**config.mk**
```make
export PLATFORM = ihp-sg13g2
export DESIGN_NAME = led_event_arbiter
export DESIGN_NICKNAME = d
export VERILOG_FILES = /design/src/rtl/led_event_arbiter_pkg.sv /design/src/rtl/led_hold_timer.sv /design/src/rtl/led_event_arbiter.sv
export SDC_FILE = /design/constraint.sdc
export NUM_CORES = 1
export LEC_CHECK = 0
export BUFFER_PORTS_ARGS = -buffer_cell sg13g2_buf_2
export CORE_MARGIN = 30
export CORE_UTILIZATION = 45
export DETAILED_ROUTE_END_ITERATION = 16
export GPL_TIMING_DRIVEN = 0
export PLACE_DENSITY_LB_ADDON = 0.3
export SLEW_MARGIN = 20
export SYNTH_ARGS = -nofsm -noshare
export SYNTH_HDL_FRONTEND = slang
export SYNTH_SLANG_ARGS = --single-unit
```
**constraint.sdc**
```tcl
create_clock -name clk -period 1.1 [get_ports clk]
set_input_delay 0.055 -clock clk [delete_from_list [all_inputs] [get_ports clk]]
set_output_delay 0.055 -clock clk [all_outputs]
set_load 0.1 [all_outputs]
```
**src/rtl/led_event_arbiter_pkg.sv**
```systemverilog
`default_nettype none
// ============================================================================
// Module      : led_event_arbiter_pkg
// Description : Shared types and constants for the LED event arbiter.
// Revision    : 1.0 - initial release
// ============================================================================
package led_event_arbiter_pkg;

    typedef enum logic [1:0] {
        ST_IDLE = 2'b00,
        ST_ON   = 2'b01,
        ST_GAP  = 2'b10
    } state_t;

    localparam int c_DEF_ON_CYCLES  = 8;
    localparam int c_DEF_GAP_CYCLES = 4;

    // Ceiling log2, never below 1 so a vector built from it always has a bit.
    function automatic int clog2(input int value);
        int r;
        r = 0;
        for (int i = 0; i < 31; i++) begin
            if ((32'sd1 <<< i) < value) r = i + 1;
        end
        return (r < 1) ? 1 : r;
    endfunction

endpackage
`default_nettype wire

```
**src/rtl/led_hold_timer.sv**
```systemverilog
`default_nettype none
// ============================================================================
// Module      : led_hold_timer
// Description : Loadable down-counter with zero flag; holds at zero.
// Revision    : 1.0 - initial release
// ============================================================================
module led_hold_timer #(
    parameter int WIDTH = 4
) (
    input  logic             clk,
    input  logic             rst,
    input  logic             i_load,
    input  logic [WIDTH-1:0] i_load_val,
    input  logic             i_dec,
    output logic             o_zero
);

    logic [WIDTH-1:0] r_count;

    always_ff @(posedge clk or negedge rst) begin
        if (!rst) begin
            r_count <= '0;
        end else if (i_load) begin
            r_count <= i_load_val;
        end else if (i_dec && (r_count != '0)) begin
            r_count <= r_count - WIDTH'(1);
        end
    end

    assign o_zero = (r_count == '0);

endmodule
`default_nettype wire

```
**src/rtl/led_event_arbiter.sv**
```systemverilog
`default_nettype none
// ============================================================================
// Module      : led_event_arbiter
// Description : Latches rising edges from N_CH detectors and blinks one LED
//               per event, round-robin, with an ON window and a dark GAP.
// Revision    : 1.0 - initial release
// ============================================================================
module led_event_arbiter
    import led_event_arbiter_pkg::*;
#(
    parameter int N_CH       = 4,
    parameter int ON_CYCLES  = c_DEF_ON_CYCLES,
    parameter int GAP_CYCLES = c_DEF_GAP_CYCLES
) (
    input  logic                   clk,
    input  logic                   rst,
    input  logic [N_CH-1:0]        match,
    input  logic                   enable,
    input  logic                   clr_ovf,
    output logic                   led,
    output logic                   busy,
    output logic [clog2(N_CH)-1:0] active_ch,
    output logic [N_CH-1:0]        pending,
    output logic [N_CH-1:0]        overflow
);

    localparam int c_CH_W    = clog2(N_CH);
    localparam int c_TMAX    = (ON_CYCLES > GAP_CYCLES) ? ON_CYCLES : GAP_CYCLES;
    localparam int c_TIMER_W = clog2(c_TMAX + 1);
    localparam logic [c_TIMER_W-1:0] c_ON_LOAD  = c_TIMER_W'(ON_CYCLES - 1);
    localparam logic [c_TIMER_W-1:0] c_GAP_LOAD = c_TIMER_W'(GAP_CYCLES - 1);
    localparam logic [c_CH_W:0]      c_N_CH_EXT = (c_CH_W + 1)'(N_CH);

    state_t                r_state;
    logic [N_CH-1:0]       r_match_q;
    logic [N_CH-1:0]       r_pending;
    logic [N_CH-1:0]       r_overflow;
    logic [c_CH_W-1:0]     r_ptr;
    logic [c_CH_W-1:0]     r_active_ch;
    logic                  r_led;
    logic                  r_busy;

    logic [N_CH-1:0]       w_event;
    logic                  w_grant_found;
    logic [c_CH_W-1:0]     w_grant_idx;
    logic [c_CH_W:0]       w_scan;
    logic                  w_do_grant;
    logic [N_CH-1:0]       w_grant_mask;
    logic [c_CH_W-1:0]     w_next_ptr;
    logic                  w_tmr_load;
    logic [c_TIMER_W-1:0]  w_tmr_val;
    logic                  w_tmr_dec;
    logic                  w_tmr_zero;

    assign w_event = match & ~r_match_q;

    // First pending channel scanning ptr, ptr+1, ... with wrap modulo N_CH.
    always_comb begin
        w_grant_found = 1'b0;
        w_grant_idx   = '0;
        w_scan        = '0;
        for (int k = 0; k < N_CH; k++) begin
            w_scan = {1'b0, r_ptr} + (c_CH_W + 1)'(k);
            if (w_scan >= c_N_CH_EXT) begin
                w_scan = w_scan - c_N_CH_EXT;
            end
            if (!w_grant_found && r_pending[w_scan[c_CH_W-1:0]]) begin
                w_grant_found = 1'b1;
                w_grant_idx   = w_scan[c_CH_W-1:0];
            end
        end
    end

    assign w_do_grant   = (r_state == ST_IDLE) && enable && w_grant_found;
    assign w_grant_mask = w_do_grant ? (N_CH'(1) << w_grant_idx) : '0;
    assign w_next_ptr   = (w_grant_idx == c_CH_W'(N_CH - 1)) ? '0
                                                             : w_grant_idx + c_CH_W'(1);

    assign w_tmr_load = w_do_grant || ((r_state == ST_ON) && w_tmr_zero);
    assign w_tmr_val  = w_do_grant ? c_ON_LOAD : c_GAP_LOAD;
    assign w_tmr_dec  = ((r_state == ST_ON) || (r_state == ST_GAP)) && !w_tmr_zero;

    led_hold_timer #(
        .WIDTH (c_TIMER_W)
    ) u_timer (
        .clk        (clk),
        .rst        (rst),
        .i_load     (w_tmr_load),
        .i_load_val (w_tmr_val),
        .i_dec      (w_tmr_dec),
        .o_zero     (w_tmr_zero)
    );

    // A new event in the grant cycle re-arms pending (set beats clear).
    always_ff @(posedge clk or negedge rst) begin
        if (!rst) begin
            r_match_q  <= '0;
            r_pending  <= '0;
            r_overflow <= '0;
        end else begin
            r_match_q  <= match;
            r_pending  <= (r_pending & ~w_grant_mask) | w_event;
            r_overflow <= (clr_ovf ? '0 : r_overflow)
                        | (w_event & r_pending & ~w_grant_mask);
        end
    end

    always_ff @(posedge clk or negedge rst) begin
        if (!rst) begin
            r_state     <= ST_IDLE;
            r_led       <= 1'b0;
            r_busy      <= 1'b0;
            r_active_ch <= '0;
            r_ptr       <= '0;
        end else begin
            case (r_state)
                ST_IDLE: begin
                    r_led  <= 1'b0;
                    r_busy <= 1'b0;
                    if (w_do_grant) begin
                        r_state     <= ST_ON;
                        r_led       <= 1'b1;
                        r_busy      <= 1'b1;
                        r_active_ch <= w_grant_idx;
                        r_ptr       <= w_next_ptr;
                    end
                end
                ST_ON: begin
                    r_busy <= 1'b1;
                    if (w_tmr_zero) begin
                        r_led   <= 1'b0;
                        r_state <= ST_GAP;
                    end else begin
                        r_led <= 1'b1;
                    end
                end
                ST_GAP: begin
                    r_led <= 1'b0;
                    if (w_tmr_zero) begin
                        r_state <= ST_IDLE;
                        r_busy  <= 1'b0;
                    end else begin
                        r_busy <= 1'b1;
                    end
                end
                default: begin
                    r_state <= ST_IDLE;
                    r_led   <= 1'b0;
                    r_busy  <= 1'b0;
                end
            endcase
        end
    end

    assign led       = r_led;
    assign busy      = r_busy;
    assign active_ch = r_active_ch;
    assign pending   = r_pending;
    assign overflow  = r_overflow;

endmodule
`default_nettype wire

```
==> results of run 1 <==
-- cell families (layout without fill, tap and decap cells) --
logic type	Yosys count	count (layout)
AND/OR/NAND/NOR	50	50
multiplexers	1	1
XOR/XNOR	2	2
flip-flops	24	24
buffers and inverters	11	57
AO/OA/AOI/OAI	30	30
-- per-layer routing --
| layer | routed length [um] | global-route usage (%) | part of all wire [%] | vias up |
|---|---|---|---|---|
| Metal5 | 6 | 0 | 0.16 | - |
| Metal4 | 155 | 0 | 4.0 | 2 |
| Metal3 | 1570 | 5.10 | 41 | 31 |
| Metal2 | 2090 | 8.02 | 55 | 442 |
| Metal1 | - | - | - | 511 |
-- registers in the layout, indices dropped and copies added, names as in the netlist --
signal / count
overflow: 4
r_match_q: 4
busy: 1
pending: 4
led: 1
r_ptr: 2
u_timer.r_count: 4
active_ch: 2
r_state: 2
-- cells in the final DEF, fill, tap and decap left out --
cell           netlist  routed
a21o_1               4       4
a21oi_1              4       4
a221oi_1             2       2
a22oi_1              2       2
and2_1               5       5
and3_2               0       1
buf_1                0      18
buf_2                1      25
buf_4                1       1
dfrbpq_1            24      18
dfrbpq_2             0       6
dlygate4sd3_1        0       4
inv_1                9       8
inv_2                0       1
mux2_1               1       1
nand2_1              9       9
nand2b_1            10      10
nand3_1              6       6
nor2_1               4       4
nor2b_1              5       4
nor2b_2              0       1
nor3_1               2       2
nor4_2               0       2
o21ai_1             18      18
or2_1                4       4
or3_1                1       1
or4_2                1       1
xor2_1               2       2
-- critical path: cells and delay by family (launching register included) --
kind / cells / cell delay, ns
DFF: 1 / 0.22
AOI/OAI and AO/OA: 3 / 0.35
and+or+nand+nor: 2 / 0.39
-- power groups by stage --
stage,clock (mW),sequential [mW],combinational [mW]
3_5_place_dp,0,1.74,1.45
3_3_place_gp,0,1.73,1.41
5_1_grt,0.343,1.75,1.67
4_1_cts,0.309,1.72,1.47
2_1_floorplan,0,2.25,0.617
6_report,0.302,1.73,1.55
-- worst max path at each step --
stage | from | endpoint | slack, ns | cells after the start
2_1_floorplan | pending[0] | overflow[2] | -0.02 | 5
3_3_place_gp | pending[1] | overflow[2] | 0.06 | 5
3_5_place_dp | r_state[0] | overflow[2] | 0.07 | 5
4_1_cts | r_ptr[1] | overflow[3] | 0.01 | 5
5_1_grt | pending[0] | overflow[3] | -0.07 | 5
6_report | pending[0] | overflow[3] | 0.008 | 5
-- metrics by stage --
step / instances / worst slack, ns / util, %
2_1_floorplan: 118 / -0.0224 / -
3_3_place_gp: 137 / 0.0594 / 51.9
3_5_place_dp: 142 / 0.0668 / 52.7
4_1_cts: 154 / 0.0128 / 55.8
5_1_grt: 164 / -0.0697 / 58.2
6_report: 164 / 0.00791 / 58.2
-- layout make-up --
| type | count | area (sq um) | area share [%] |
|---|---|---|---|
| clock buffers | 8 | 67.1 | 2.69 |
| plain buffers | 2 | 23.6 | 0.945 |
| multi-input cells | 83 | 822 | 32.9 |
| flip-flops and latches | 24 | 1190 | 47.5 |
| inverters | 9 | 50.8 | 2.03 |
| repair buffers | 38 | 347 | 13.9 |
-- timing repair --
item	CTS	global route
hold endpoints to repair	4	0
hold buffers	4	0
resized for setup	0	7
endpoints found under the setup margin	0	7
setup buffers	0	10
==> metrics.txt, run 1 <==
# TYPE chip_impl_metric gauge
chip_impl_metric{name="ir_worst_vdd",unit="mV"} 13.0
chip_impl_metric{name="worst-slew-pin-transition",unit="ns"} 0.232
chip_impl_metric{name="cts_inserted_buffers",unit=""} 5
chip_impl_metric{name="global_route_wire_length_before_repair",unit="um"} 5570
chip_impl_metric{name="worst_skew_pair.late_latency",unit="ns"} 0.21
chip_impl_metric{name="seqPwrFrac",unit="%"} 48.4
chip_impl_metric{name="power.density_cell_area",unit="nW/um^2"} 1440
chip_impl_metric{name="num_vias",unit=""} 986
chip_impl_metric{name="coreArea",unit="sq um"} 4290
chip_impl_metric{name="die_w",unit="um"} 127
chip_impl_metric{name="gp_routability_congestion",unit=""} 0.477
chip_impl_info{name="kind_of_critical_path",value="register to register"} 1
chip_impl_info{name="r2r_start",value="pending[0]"} 1
chip_impl_info{name="clock-root-buffer",value="buf_2"} 1
chip_impl_metric{name="fanout_violations",unit=""} 0
chip_impl_metric{name="layout.filler_cells",unit=""} 241
chip_impl_metric{name="synth_sequential_area_ratio",unit="%"} 57.5
chip_impl_metric{name="timing.final.crit_period",unit="ns"} 1.09
chip_impl_metric{name="io_pins",unit=""} 20
chip_impl_metric{name="synth_compound_area_share",unit="%"} 14.7
chip_impl_metric{name="worst_case_hold_slack",unit="ns"} 0.0548
chip_impl_metric{name="drive_above_1_share",unit="%"} 23.2
chip_impl_info{name="grt_setup_unrepaired",value="true"} 1
chip_impl_metric{name="detail_route.drc_violations",unit=""} 0
chip_impl_info{name="dominantRegCellSynth",value="dfrbpq_1"} 1
chip_impl_metric{name="detail_route.vias_per_cell",unit=""} 6.01
chip_impl_info{name="worstPathCellList",value="or4_2, and3_2, o21ai_1, o21ai_1, o21ai_1"} 1
chip_impl_metric{name="final_net_count",unit=""} 171
chip_impl_metric{name="synth_cell_types",unit=""} 23
chip_impl_metric{name="number_of_antenna_violations_at_the_first_check_in_global_routing",unit=""} 0
chip_impl_metric{name="period_share",unit="%"} 99.3
chip_impl_metric{name="yosys-mux-area-fraction",unit="%"} 0.887
chip_impl_metric{name="rows",unit=""} 17
chip_impl_info{name="yosys-top-cells-area",value="dfrbpq_1 (57%), o21ai_1 (8.0%), nand2b_1 (4.4%)"} 1
chip_impl_info{name="largest_family_of_logic_cells_by_synthesized_area",value="simple AND/OR/NAND/NOR gates"} 1
chip_impl_metric{name="p_sw_share",unit="%"} 38.9
chip_impl_metric{name="first_iter_violations",unit=""} 55
chip_impl_metric{name="io_buffers",unit=""} 19
chip_impl_metric{name="mappedNetlistArea",unit="sq um"} 2040
chip_impl_metric{name="power_frac_comb",unit="%"} 43.2
chip_impl_metric{name="area_growth",unit="%"} 22.1
chip_impl_metric{name="drt_first_pass_iters",unit=""} 4
chip_impl_metric{name="setup-tns-final",unit="ns"} 0
chip_impl_metric{name="p_leak",unit="nW"} 124
chip_impl_metric{name="overall_routing_resource_usage",unit="%"} 3.20
chip_impl_metric{name="worst_ep_required_time",unit="ns"} 1.16
chip_impl_metric{name="total_power",unit="mW"} 3.58
chip_impl_metric{name="internal_power",unit="mW"} 2.19
chip_impl_metric{name="reg2reg_slack",unit="ns"} 0.008
chip_impl_metric{name="clk_pin_slew_worst_paths",unit="ns"} 0.07
chip_impl_metric{name="floorplan.initialDensity",unit="%"} 47.7
chip_impl_info{name="timing.critical_path.mode_cell",value="o21ai_1"} 1
chip_impl_metric{name="clock_power_share",unit="%"} 8.4
chip_impl_metric{name="grt_pass1_vias",unit=""} 902
chip_impl_info{name="timing.hold.worst_endpoint",value="overflow[1]"} 1
chip_impl_metric{name="synth.net_count",unit=""} 126
chip_impl_metric{name="die_y",unit="um"} 127
chip_impl_metric{name="htree_num_levels",unit=""} 2
chip_impl_metric{name="hold-path-cell-count",unit=""} 3
chip_impl_metric{name="timing.critical_path.slowest_cell_delay",unit="ns"} 0.27
chip_impl_metric{name="ys_warn_count",unit=""} 1
chip_impl_metric{name="grt_max_degree",unit=""} 9
chip_impl_metric{name="postPlaceCellArea",unit="sq um"} 2260
chip_impl_metric{name="diodes",unit=""} 0
chip_impl_metric{name="total_switching_power",unit="mW"} 1.40
chip_impl_info{name="run_status",value="complete, no violations"} 1
chip_impl_metric{name="post_drt_wl_per_cell",unit="um"} 23.3
chip_impl_metric{name="floorplan.tapcells",unit=""} 0
chip_impl_metric{name="synthSimpleGateAreaFrac",unit="%"} 21.9
chip_impl_metric{name="max-slew-margin-rel",unit="%"} 90.8
chip_impl_metric{name="post-dp-hpwl",unit="um"} 2770
chip_impl_metric{name="avgSynthCellArea",unit="sq um"} 17.3
chip_impl_info{name="post-synth-top-area-cell",value="dfrbpq_1"} 1
chip_impl_metric{name="synth_top_cell_area_share",unit="%"} 57.5
chip_impl_info{name="r2r_end",value="overflow[3]"} 1
chip_impl_metric{name="maxCapViolCount",unit=""} 0
chip_impl_info{name="tritoncts",value="built"} 1
chip_impl_metric{name="maxSlewViolCount",unit=""} 0
chip_impl_metric{name="cts_max_path_buffers",unit=""} 2
chip_impl_metric{name="stdcell_area",unit="sq um"} 2500
chip_impl_metric{name="cp_data_arrival_time",unit="ns"} 1.16
chip_impl_metric{name="routed_wire_length",unit="um"} 3830
chip_impl_info{name="type_of_the_worst_min_delay_path",value="primary input to register"} 1
chip_impl_metric{name="final_antenna_net_count",unit=""} 0
chip_impl_info{name="startpoint_type",value="register"} 1
chip_impl_metric{name="post_route_skew",unit="ns"} 0.00944
chip_impl_metric{name="dieArea",unit="sq um"} 16200
chip_impl_metric{name="global_route.overflow_total",unit=""} 0
chip_impl_info{name="ys_top_cells_by_count",value="dfrbpq_1 (24), o21ai_1 (18), nand2b_1 (10)"} 1
chip_impl_info{name="worst_hold_startpoint",value="clr_ovf"} 1
chip_impl_info{name="synth.most_common_cell",value="dfrbpq_1"} 1
chip_impl_metric{name="setup_violations",unit=""} 0
chip_impl_metric{name="ys_seq_elements",unit=""} 24
chip_impl_metric{name="final_hold_viols",unit=""} 0
chip_impl_metric{name="tritoncts_num_sinks",unit=""} 24
chip_impl_metric{name="post_synth_inst_count",unit=""} 118
chip_impl_metric{name="reg2reg_depth",unit=""} 5
chip_impl_metric{name="fmax",unit="MHz"} 916
chip_impl_metric{name="synth_xor_area_share",unit="%"} 1.42
chip_impl_info{name="slowest_stage",value="or4_2"} 1
chip_impl_metric{name="critPathMaxFanout",unit=""} 7
chip_impl_info{name="critical_path.endpoint_type",value="register"} 1
Power figures use the tool's default switching activity.
==> inputs of run 2 (changes only) <==
==> constraint.sdc (replaced) <==
create_clock -name clk -period 1.25 [get_ports clk]
set_input_delay 0.0625 -clock clk [delete_from_list [all_inputs] [get_ports clk]]
set_output_delay 0.0625 -clock clk [all_outputs]
set_load 0.1 [all_outputs]
==> run 2 against run 1 <==
Effect of this change:
- first-iteration DRC count shrank 42%
- sequential power is 13% lower
- non-clock buffer count is 11 lower
- total power decreased by 15%
- highest routed layer is now Metal4
==> metrics.txt, run 2 (same netlist as run 1, synthesis figures left out) <==
# TYPE chip_impl_metric gauge
chip_impl_info{name="clock-root-buffer",value="buf_2"} 1
chip_impl_metric{name="layout_setup_ws",unit="ns"} 0.183
chip_impl_info{name="grt_setup_unrepaired",value="false"} 1
chip_impl_metric{name="post_route_skew",unit="ns"} 0.00700
chip_impl_metric{name="globalRoutemetal2Util",unit="%"} 8.76
chip_impl_metric{name="pre_cts_slack",unit="ns"} 0.213
chip_impl_metric{name="global_route_wire_length_before_repair",unit="um"} 5590
chip_impl_metric{name="io_pins",unit=""} 20
chip_impl_metric{name="detail_route.drc_violations",unit=""} 0
chip_impl_metric{name="cts_max_path_buffers",unit=""} 2
chip_impl_metric{name="power.density_cell_area",unit="nW/um^2"} 1280
chip_impl_metric{name="grt.metal3_usage",unit="%"} 4.53
chip_impl_metric{name="tritoncts_num_sinks",unit=""} 24
chip_impl_metric{name="gp_routability_congestion",unit=""} 0.476
chip_impl_metric{name="worst-slew-pin-transition",unit="ns"} 0.272
chip_impl_metric{name="worst_ep_required_time",unit="ns"} 1.34
chip_impl_metric{name="grt_max_degree",unit=""} 9
chip_impl_metric{name="setup_violations",unit=""} 0
chip_impl_info{name="layout_commonest_cell",value="buf_2"} 1
chip_impl_metric{name="reg2reg_slack",unit="ns"} 0.18
chip_impl_metric{name="worst_case_hold_slack",unit="ns"} 0.0470
chip_impl_metric{name="post_drt_wl_per_cell",unit="um"} 23.6
chip_impl_metric{name="grt_util_metal4",unit="%"} 0
chip_impl_metric{name="floorplan.initialDensity",unit="%"} 47.7
chip_impl_info{name="run_status",value="complete, no violations"} 1
chip_impl_metric{name="cp_data_arrival_time",unit="ns"} 1.16
chip_impl_info{name="final_cell_mix",value="buf_2 (25), dfrbpq_1 (20), o21ai_1 (18), nand2b_1 (10)"} 1
chip_impl_metric{name="dieArea",unit="sq um"} 16200
chip_impl_metric{name="fmax",unit="MHz"} 938
chip_impl_metric{name="ir_worst_vdd",unit="mV"} 8.47
chip_impl_metric{name="overall_routing_resource_usage",unit="%"} 3.20
chip_impl_metric{name="critPathMaxFanout",unit=""} 8
chip_impl_metric{name="max-slew-margin-rel",unit="%"} 89.1
chip_impl_metric{name="die_w",unit="um"} 127
chip_impl_metric{name="timing.final.crit_period",unit="ns"} 1.07
chip_impl_metric{name="fanout_violations",unit=""} 0
chip_impl_metric{name="first_iter_violations",unit=""} 32
chip_impl_info{name="kind_of_critical_path",value="register to register"} 1
chip_impl_metric{name="number_of_antenna_violations_at_the_first_check_in_global_routing",unit=""} 0
chip_impl_metric{name="cts_setup_buffers",unit=""} 0
chip_impl_metric{name="final_antenna_net_count",unit=""} 0
chip_impl_info{name="type_of_the_worst_min_delay_path",value="primary input to async pin"} 1
chip_impl_metric{name="worst_skew_pair.late_latency",unit="ns"} 0.20
chip_impl_info{name="busiest_grt_layer",value="Metal2"} 1
chip_impl_metric{name="post-dp-hpwl",unit="um"} 2780
chip_impl_metric{name="routed_wire_length",unit="um"} 3580
chip_impl_metric{name="setup-tns-final",unit="ns"} 0
chip_impl_metric{name="diodes",unit=""} 0
chip_impl_metric{name="io_buffers",unit=""} 19
chip_impl_metric{name="area_growth",unit="%"} 16.3
chip_impl_metric{name="rows",unit=""} 17
chip_impl_metric{name="grt_pass1_vias",unit=""} 916
chip_impl_metric{name="global_route.overflow_total",unit=""} 0
chip_impl_info{name="startpoint_type",value="register"} 1
chip_impl_metric{name="maxCapViolCount",unit=""} 0
chip_impl_info{name="critical_path.endpoint_type",value="register"} 1
chip_impl_metric{name="coreArea",unit="sq um"} 4290
chip_impl_metric{name="cts-resized-gates",unit=""} 0
chip_impl_metric{name="final_hold_viols",unit=""} 0
chip_impl_info{name="tritoncts",value="built"} 1
chip_impl_metric{name="die_y",unit="um"} 127
chip_impl_metric{name="maxSlewViolCount",unit=""} 0
chip_impl_metric{name="num_vias",unit=""} 940
chip_impl_metric{name="cts_inserted_buffers",unit=""} 5
chip_impl_metric{name="period_share",unit="%"} 85.3
chip_impl_metric{name="detail_route.vias_per_cell",unit=""} 6.18
chip_impl_metric{name="floorplan.tapcells",unit=""} 0
chip_impl_metric{name="p_leak",unit="nW"} 132
chip_impl_metric{name="drive_above_1_share",unit="%"} 20.4
chip_impl_metric{name="drt_first_pass_iters",unit=""} 4
chip_impl_metric{name="final_net_count",unit=""} 160
chip_impl_metric{name="htree_num_levels",unit=""} 2
chip_impl_metric{name="clk_pin_slew_worst_paths",unit="ns"} 0.07
run 2: final timing paths:
path	from	endpoint	cells past startpoint
max	pending[1]	overflow[2]	5
min	rst	r_ptr[0]	1
max reg2reg	pending[1]	overflow[2]	5
min reg2reg	overflow[3]	overflow[3]	2
max in group asynchronous	rst	pending[2]	3
min in group clk	clr_ovf	overflow[1]	3
run 2: layout make-up:
cell class	instances	area [sq um]
flip-flops and latches	24	1180
fillers	237	1910
multi-input cells	83	797
repair buffers	27	267
plain buffers	2	23.6
inverters	9	49.0
clock buffers	7	59.9
run 2: where the power goes:
part / switching (mW) / internal (mW) / total [mW]
clock: 0.155 / 0.0979 / 0.253
sequential: 0.139 / 1.37 / 1.51
combinational: 0.890 / 0.388 / 1.28
total: 1.18 / 1.86 / 3.04
run 2: critical path, stage by stage, from the launching register on:
cell	delay (ns)
dfrbpq_2	0.24
or4_2	0.13
nand3_1	0.17
or3_1	0.20
o21ai_1	0.14
o21ai_1	0.08
run 2: stage by stage:
step | utilization [%] | std cells | power, mW | instance area, sq um
floorplan | - | 118 | 2.53 | 2050
global placement | 51.9 | 137 | 2.76 | 2220
detailed placement | 52.6 | 141 | 2.81 | 2250
CTS | 55.5 | 152 | 3.06 | 2380
global route | 55.5 | 152 | 3.20 | 2380
finish | 55.5 | 152 | 3.04 | 2380
run 2: per-layer routing:
layer   wire (um)  vias up
Metal5          0        -
Metal4         88        0
Metal3       1430       27
Metal2       2070      425
Metal1          -      488
run 2: timing repair:
action	CTS	global route
endpoints found under the hold margin	4	0
endpoints found under the setup margin	0	0
hold buffers	4	0
==> inputs of run 3 (changes only) <==
==> constraint.sdc (replaced) <==
create_clock -name clk -period 1.25 [get_ports clk]
set_input_delay 0.375 -clock clk [delete_from_list [all_inputs] [get_ports clk]]
set_output_delay 0.375 -clock clk [all_outputs]
set_load 0.1 [all_outputs]
==> run 3 against run 2 <==
Effect of this change:
- flip-flop and latch count unchanged
- design area decreased by 2.7%
- first-iteration DRC count decreased by 3.1%
- count of clock-buffer cells in the layout unchanged
- maximum frequency about the same
- critical path depth unchanged
- die area unchanged
- routed wire length decreased by 1.3%
- register-to-register slack about the same
- critical endpoint unchanged
==> metrics.txt, run 3 (same netlist as run 1, synthesis figures left out) <==
# TYPE chip_impl_metric gauge
chip_impl_metric{name="worst_ep_required_time",unit="ns"} 1.34
chip_impl_metric{name="ir_worst_vdd",unit="mV"} 7.91
chip_impl_metric{name="reg2reg_slack",unit="ns"} 0.18
chip_impl_metric{name="p_leak",unit="nW"} 134
chip_impl_metric{name="timing.final.crit_period",unit="ns"} 1.07
chip_impl_metric{name="seqPwrFrac",unit="%"} 49.8
chip_impl_metric{name="area_growth",unit="%"} 13.1
chip_impl_metric{name="clock_power_share",unit="%"} 8.3
chip_impl_info{name="tritoncts",value="built"} 1
chip_impl_metric{name="cp_data_arrival_time",unit="ns"} 1.16
chip_impl_metric{name="post-route-util",unit="%"} 54.0
chip_impl_metric{name="detail_route.vias_per_cell",unit=""} 6.22
chip_impl_metric{name="internal_power",unit="mW"} 1.85
chip_impl_info{name="r2r_start",value="pending[1]"} 1
chip_impl_metric{name="global_route_wire_length_before_repair",unit="um"} 5490
chip_impl_info{name="slowest_stage",value="dfrbpq_2"} 1
chip_impl_info{name="worst_hold_startpoint",value="match[1]"} 1
chip_impl_metric{name="total_power",unit="mW"} 3.04
chip_impl_metric{name="dieArea",unit="sq um"} 16200
chip_impl_info{name="timing.critical_path.mode_cell",value="o21ai_1"} 1
chip_impl_metric{name="coreArea",unit="sq um"} 4290
chip_impl_metric{name="floorplan.tapcells",unit=""} 0
chip_impl_metric{name="clk_pin_slew_worst_paths",unit="ns"} 0.07
chip_impl_metric{name="die_y",unit="um"} 127
chip_impl_metric{name="critPathMaxFanout",unit=""} 8
chip_impl_metric{name="io_pins",unit=""} 20
chip_impl_metric{name="timing.critical_path.slowest_cell_delay",unit="ns"} 0.24
chip_impl_metric{name="first_iter_violations",unit=""} 31
chip_impl_metric{name="number_of_antenna_violations_at_the_first_check_in_global_routing",unit=""} 0
chip_impl_metric{name="routed_wire_length",unit="um"} 3530
chip_impl_metric{name="final_antenna_net_count",unit=""} 0
chip_impl_metric{name="wl_metal2",unit="um"} 2030
chip_impl_metric{name="p_sw_share",unit="%"} 39.0
chip_impl_metric{name="diodes",unit=""} 0
chip_impl_info{name="run_status",value="complete, no violations"} 1
chip_impl_metric{name="post_drt_wl_per_cell",unit="um"} 23.9
chip_impl_info{name="layout_commonest_cell",value="buf_2"} 1
chip_impl_metric{name="cts-resized-gates",unit=""} 0
chip_impl_metric{name="final_net_count",unit=""} 156
chip_impl_metric{name="layout.cells.non_filler",unit=""} 148
chip_impl_metric{name="drive_above_1_share",unit="%"} 20.9
chip_impl_metric{name="overall_routing_resource_usage",unit="%"} 3.16
chip_impl_metric{name="period_share",unit="%"} 85.3
chip_impl_info{name="timing.hold.worst_endpoint",value="r_match_q[1]"} 1
chip_impl_metric{name="power_frac_comb",unit="%"} 41.8
chip_impl_metric{name="cts_max_path_buffers",unit=""} 2
chip_impl_metric{name="global_route.overflow_total",unit=""} 0
chip_impl_metric{name="die_w",unit="um"} 127
chip_impl_info{name="r2r_end",value="overflow[2]"} 1
chip_impl_metric{name="worst_skew_pair.late_latency",unit="ns"} 0.20
chip_impl_info{name="critical_path.endpoint_type",value="register"} 1
chip_impl_metric{name="max-slew-margin-rel",unit="%"} 89.1
chip_impl_metric{name="cts_setup_buffers",unit=""} 0
chip_impl_metric{name="postPlaceCellArea",unit="sq um"} 2250
chip_impl_metric{name="floorplan.initialDensity",unit="%"} 47.7
chip_impl_info{name="startpoint_type",value="register"} 1
chip_impl_metric{name="drt_first_pass_iters",unit=""} 4
chip_impl_info{name="grt_setup_unrepaired",value="false"} 1
chip_impl_metric{name="num_vias",unit=""} 920
chip_impl_info{name="clock-root-buffer",value="buf_2"} 1
chip_impl_info{name="kind_of_critical_path",value="register to register"} 1
chip_impl_metric{name="detail_route.drc_violations",unit=""} 0
chip_impl_metric{name="reg2reg_depth",unit=""} 5
chip_impl_metric{name="htree_num_levels",unit=""} 2
chip_impl_metric{name="grt_pass1_vias",unit=""} 900
chip_impl_metric{name="rows",unit=""} 17
chip_impl_metric{name="post-dp-hpwl",unit="um"} 2780
chip_impl_metric{name="maxSlewViolCount",unit=""} 0
chip_impl_metric{name="metal3_length",unit="um"} 1430
chip_impl_metric{name="setup-tns-final",unit="ns"} 0
chip_impl_info{name="worstPathCellList",value="or4_2, nand3_1, or3_1, o21ai_1, o21ai_1"} 1
chip_impl_info{name="type_of_the_worst_min_delay_path",value="primary input to register"} 1
chip_impl_metric{name="post_route_skew",unit="ns"} 0.00705
chip_impl_metric{name="gp_routability_congestion",unit=""} 0.476
chip_impl_metric{name="stdcell_area",unit="sq um"} 2310
chip_impl_metric{name="worst-slew-pin-transition",unit="ns"} 0.273
chip_impl_metric{name="fmax",unit="MHz"} 938
chip_impl_metric{name="io_buffers",unit=""} 19
chip_impl_metric{name="wl_metal4",unit="um"} 78
chip_impl_info{name="final_cell_mix",value="buf_2 (25), dfrbpq_1 (20), o21ai_1 (18), nand2b_1 (10)"} 1
chip_impl_metric{name="fanout_violations",unit=""} 0
chip_impl_metric{name="setup_violations",unit=""} 0
chip_impl_metric{name="place.detailed.instances",unit=""} 141
chip_impl_metric{name="final_hold_viols",unit=""} 0
chip_impl_metric{name="layout.filler_cells",unit=""} 242
chip_impl_metric{name="cts_inserted_buffers",unit=""} 5
chip_impl_metric{name="holdBufCountCts",unit=""} 0
chip_impl_metric{name="tritoncts_num_sinks",unit=""} 24
chip_impl_metric{name="grt_max_degree",unit=""} 9
chip_impl_metric{name="hold-path-cell-count",unit=""} 1
chip_impl_metric{name="total_switching_power",unit="mW"} 1.18
chip_impl_metric{name="power.density_cell_area",unit="nW/um^2"} 1310
chip_impl_metric{name="maxCapViolCount",unit=""} 0
[run 3: cell count changes in the layout (fill, tap and decap cells not counted), sizes merged]
cell / before / now
dlygate4sd3: 4 / 0
[run 3: worst max path at each step]
stage | start | to | slack (ns)
5_1_grt | pending[1] | overflow[2] | 0.08
2_1_floorplan | pending[1] | overflow[2] | 0.12
3_5_place_dp | enable | overflow[2] | 0.12
3_3_place_gp | enable | overflow[2] | 0.09
6_report | pending[1] | overflow[2] | 0.18
4_1_cts | pending[1] | overflow[2] | 0.17
[run 3: final cells by class]
class                   instances  area (sq um)  area share, %
inverters                       9          49.0           2.12
repair buffers                 23           201           8.71
multi-input cells              83           797           34.4
clock buffers                   7          59.9           2.59
flip-flops and latches         24          1180           51.1
plain buffers                   2          23.6           1.02
[run 3: through the flow]
| step | setup WS (ns) | hold slack [ns] |
|---|---|---|
| 2_1_floorplan | 0.117 | 0.276 |
| 3_3_place_gp | 0.0933 | 0.279 |
| 3_5_place_dp | 0.120 | 0.279 |
| 4_1_cts | 0.171 | 0.252 |
| 5_1_grt | 0.0759 | 0.231 |
| 6_report | 0.183 | 0.262 |
[run 3: power groups by stage]
stage,registers (mW),clock network [mW],logic (mW)
floorplan,1.98,0,0.544
global placement,1.52,0,1.24
detailed placement,1.53,0,1.27
CTS,1.51,0.262,1.28
global route,1.53,0.288,1.36
finish,1.51,0.253,1.27
[run 3: worst max-delay path: cells and delay by family, from the launching register on]
family	cells	cell delay [ns]
AO/OA/AOI/OAI	2	0.22
AND/OR/NAND/NOR	3	0.50
flip-flops	1	0.24
[run 3: routing by layer]
metal / share of wire [%] / GRT usage [%]
Metal5: 0 / 0
Metal4: 2.2 / 0
Metal3: 40 / 4.51
Metal2: 57 / 8.59
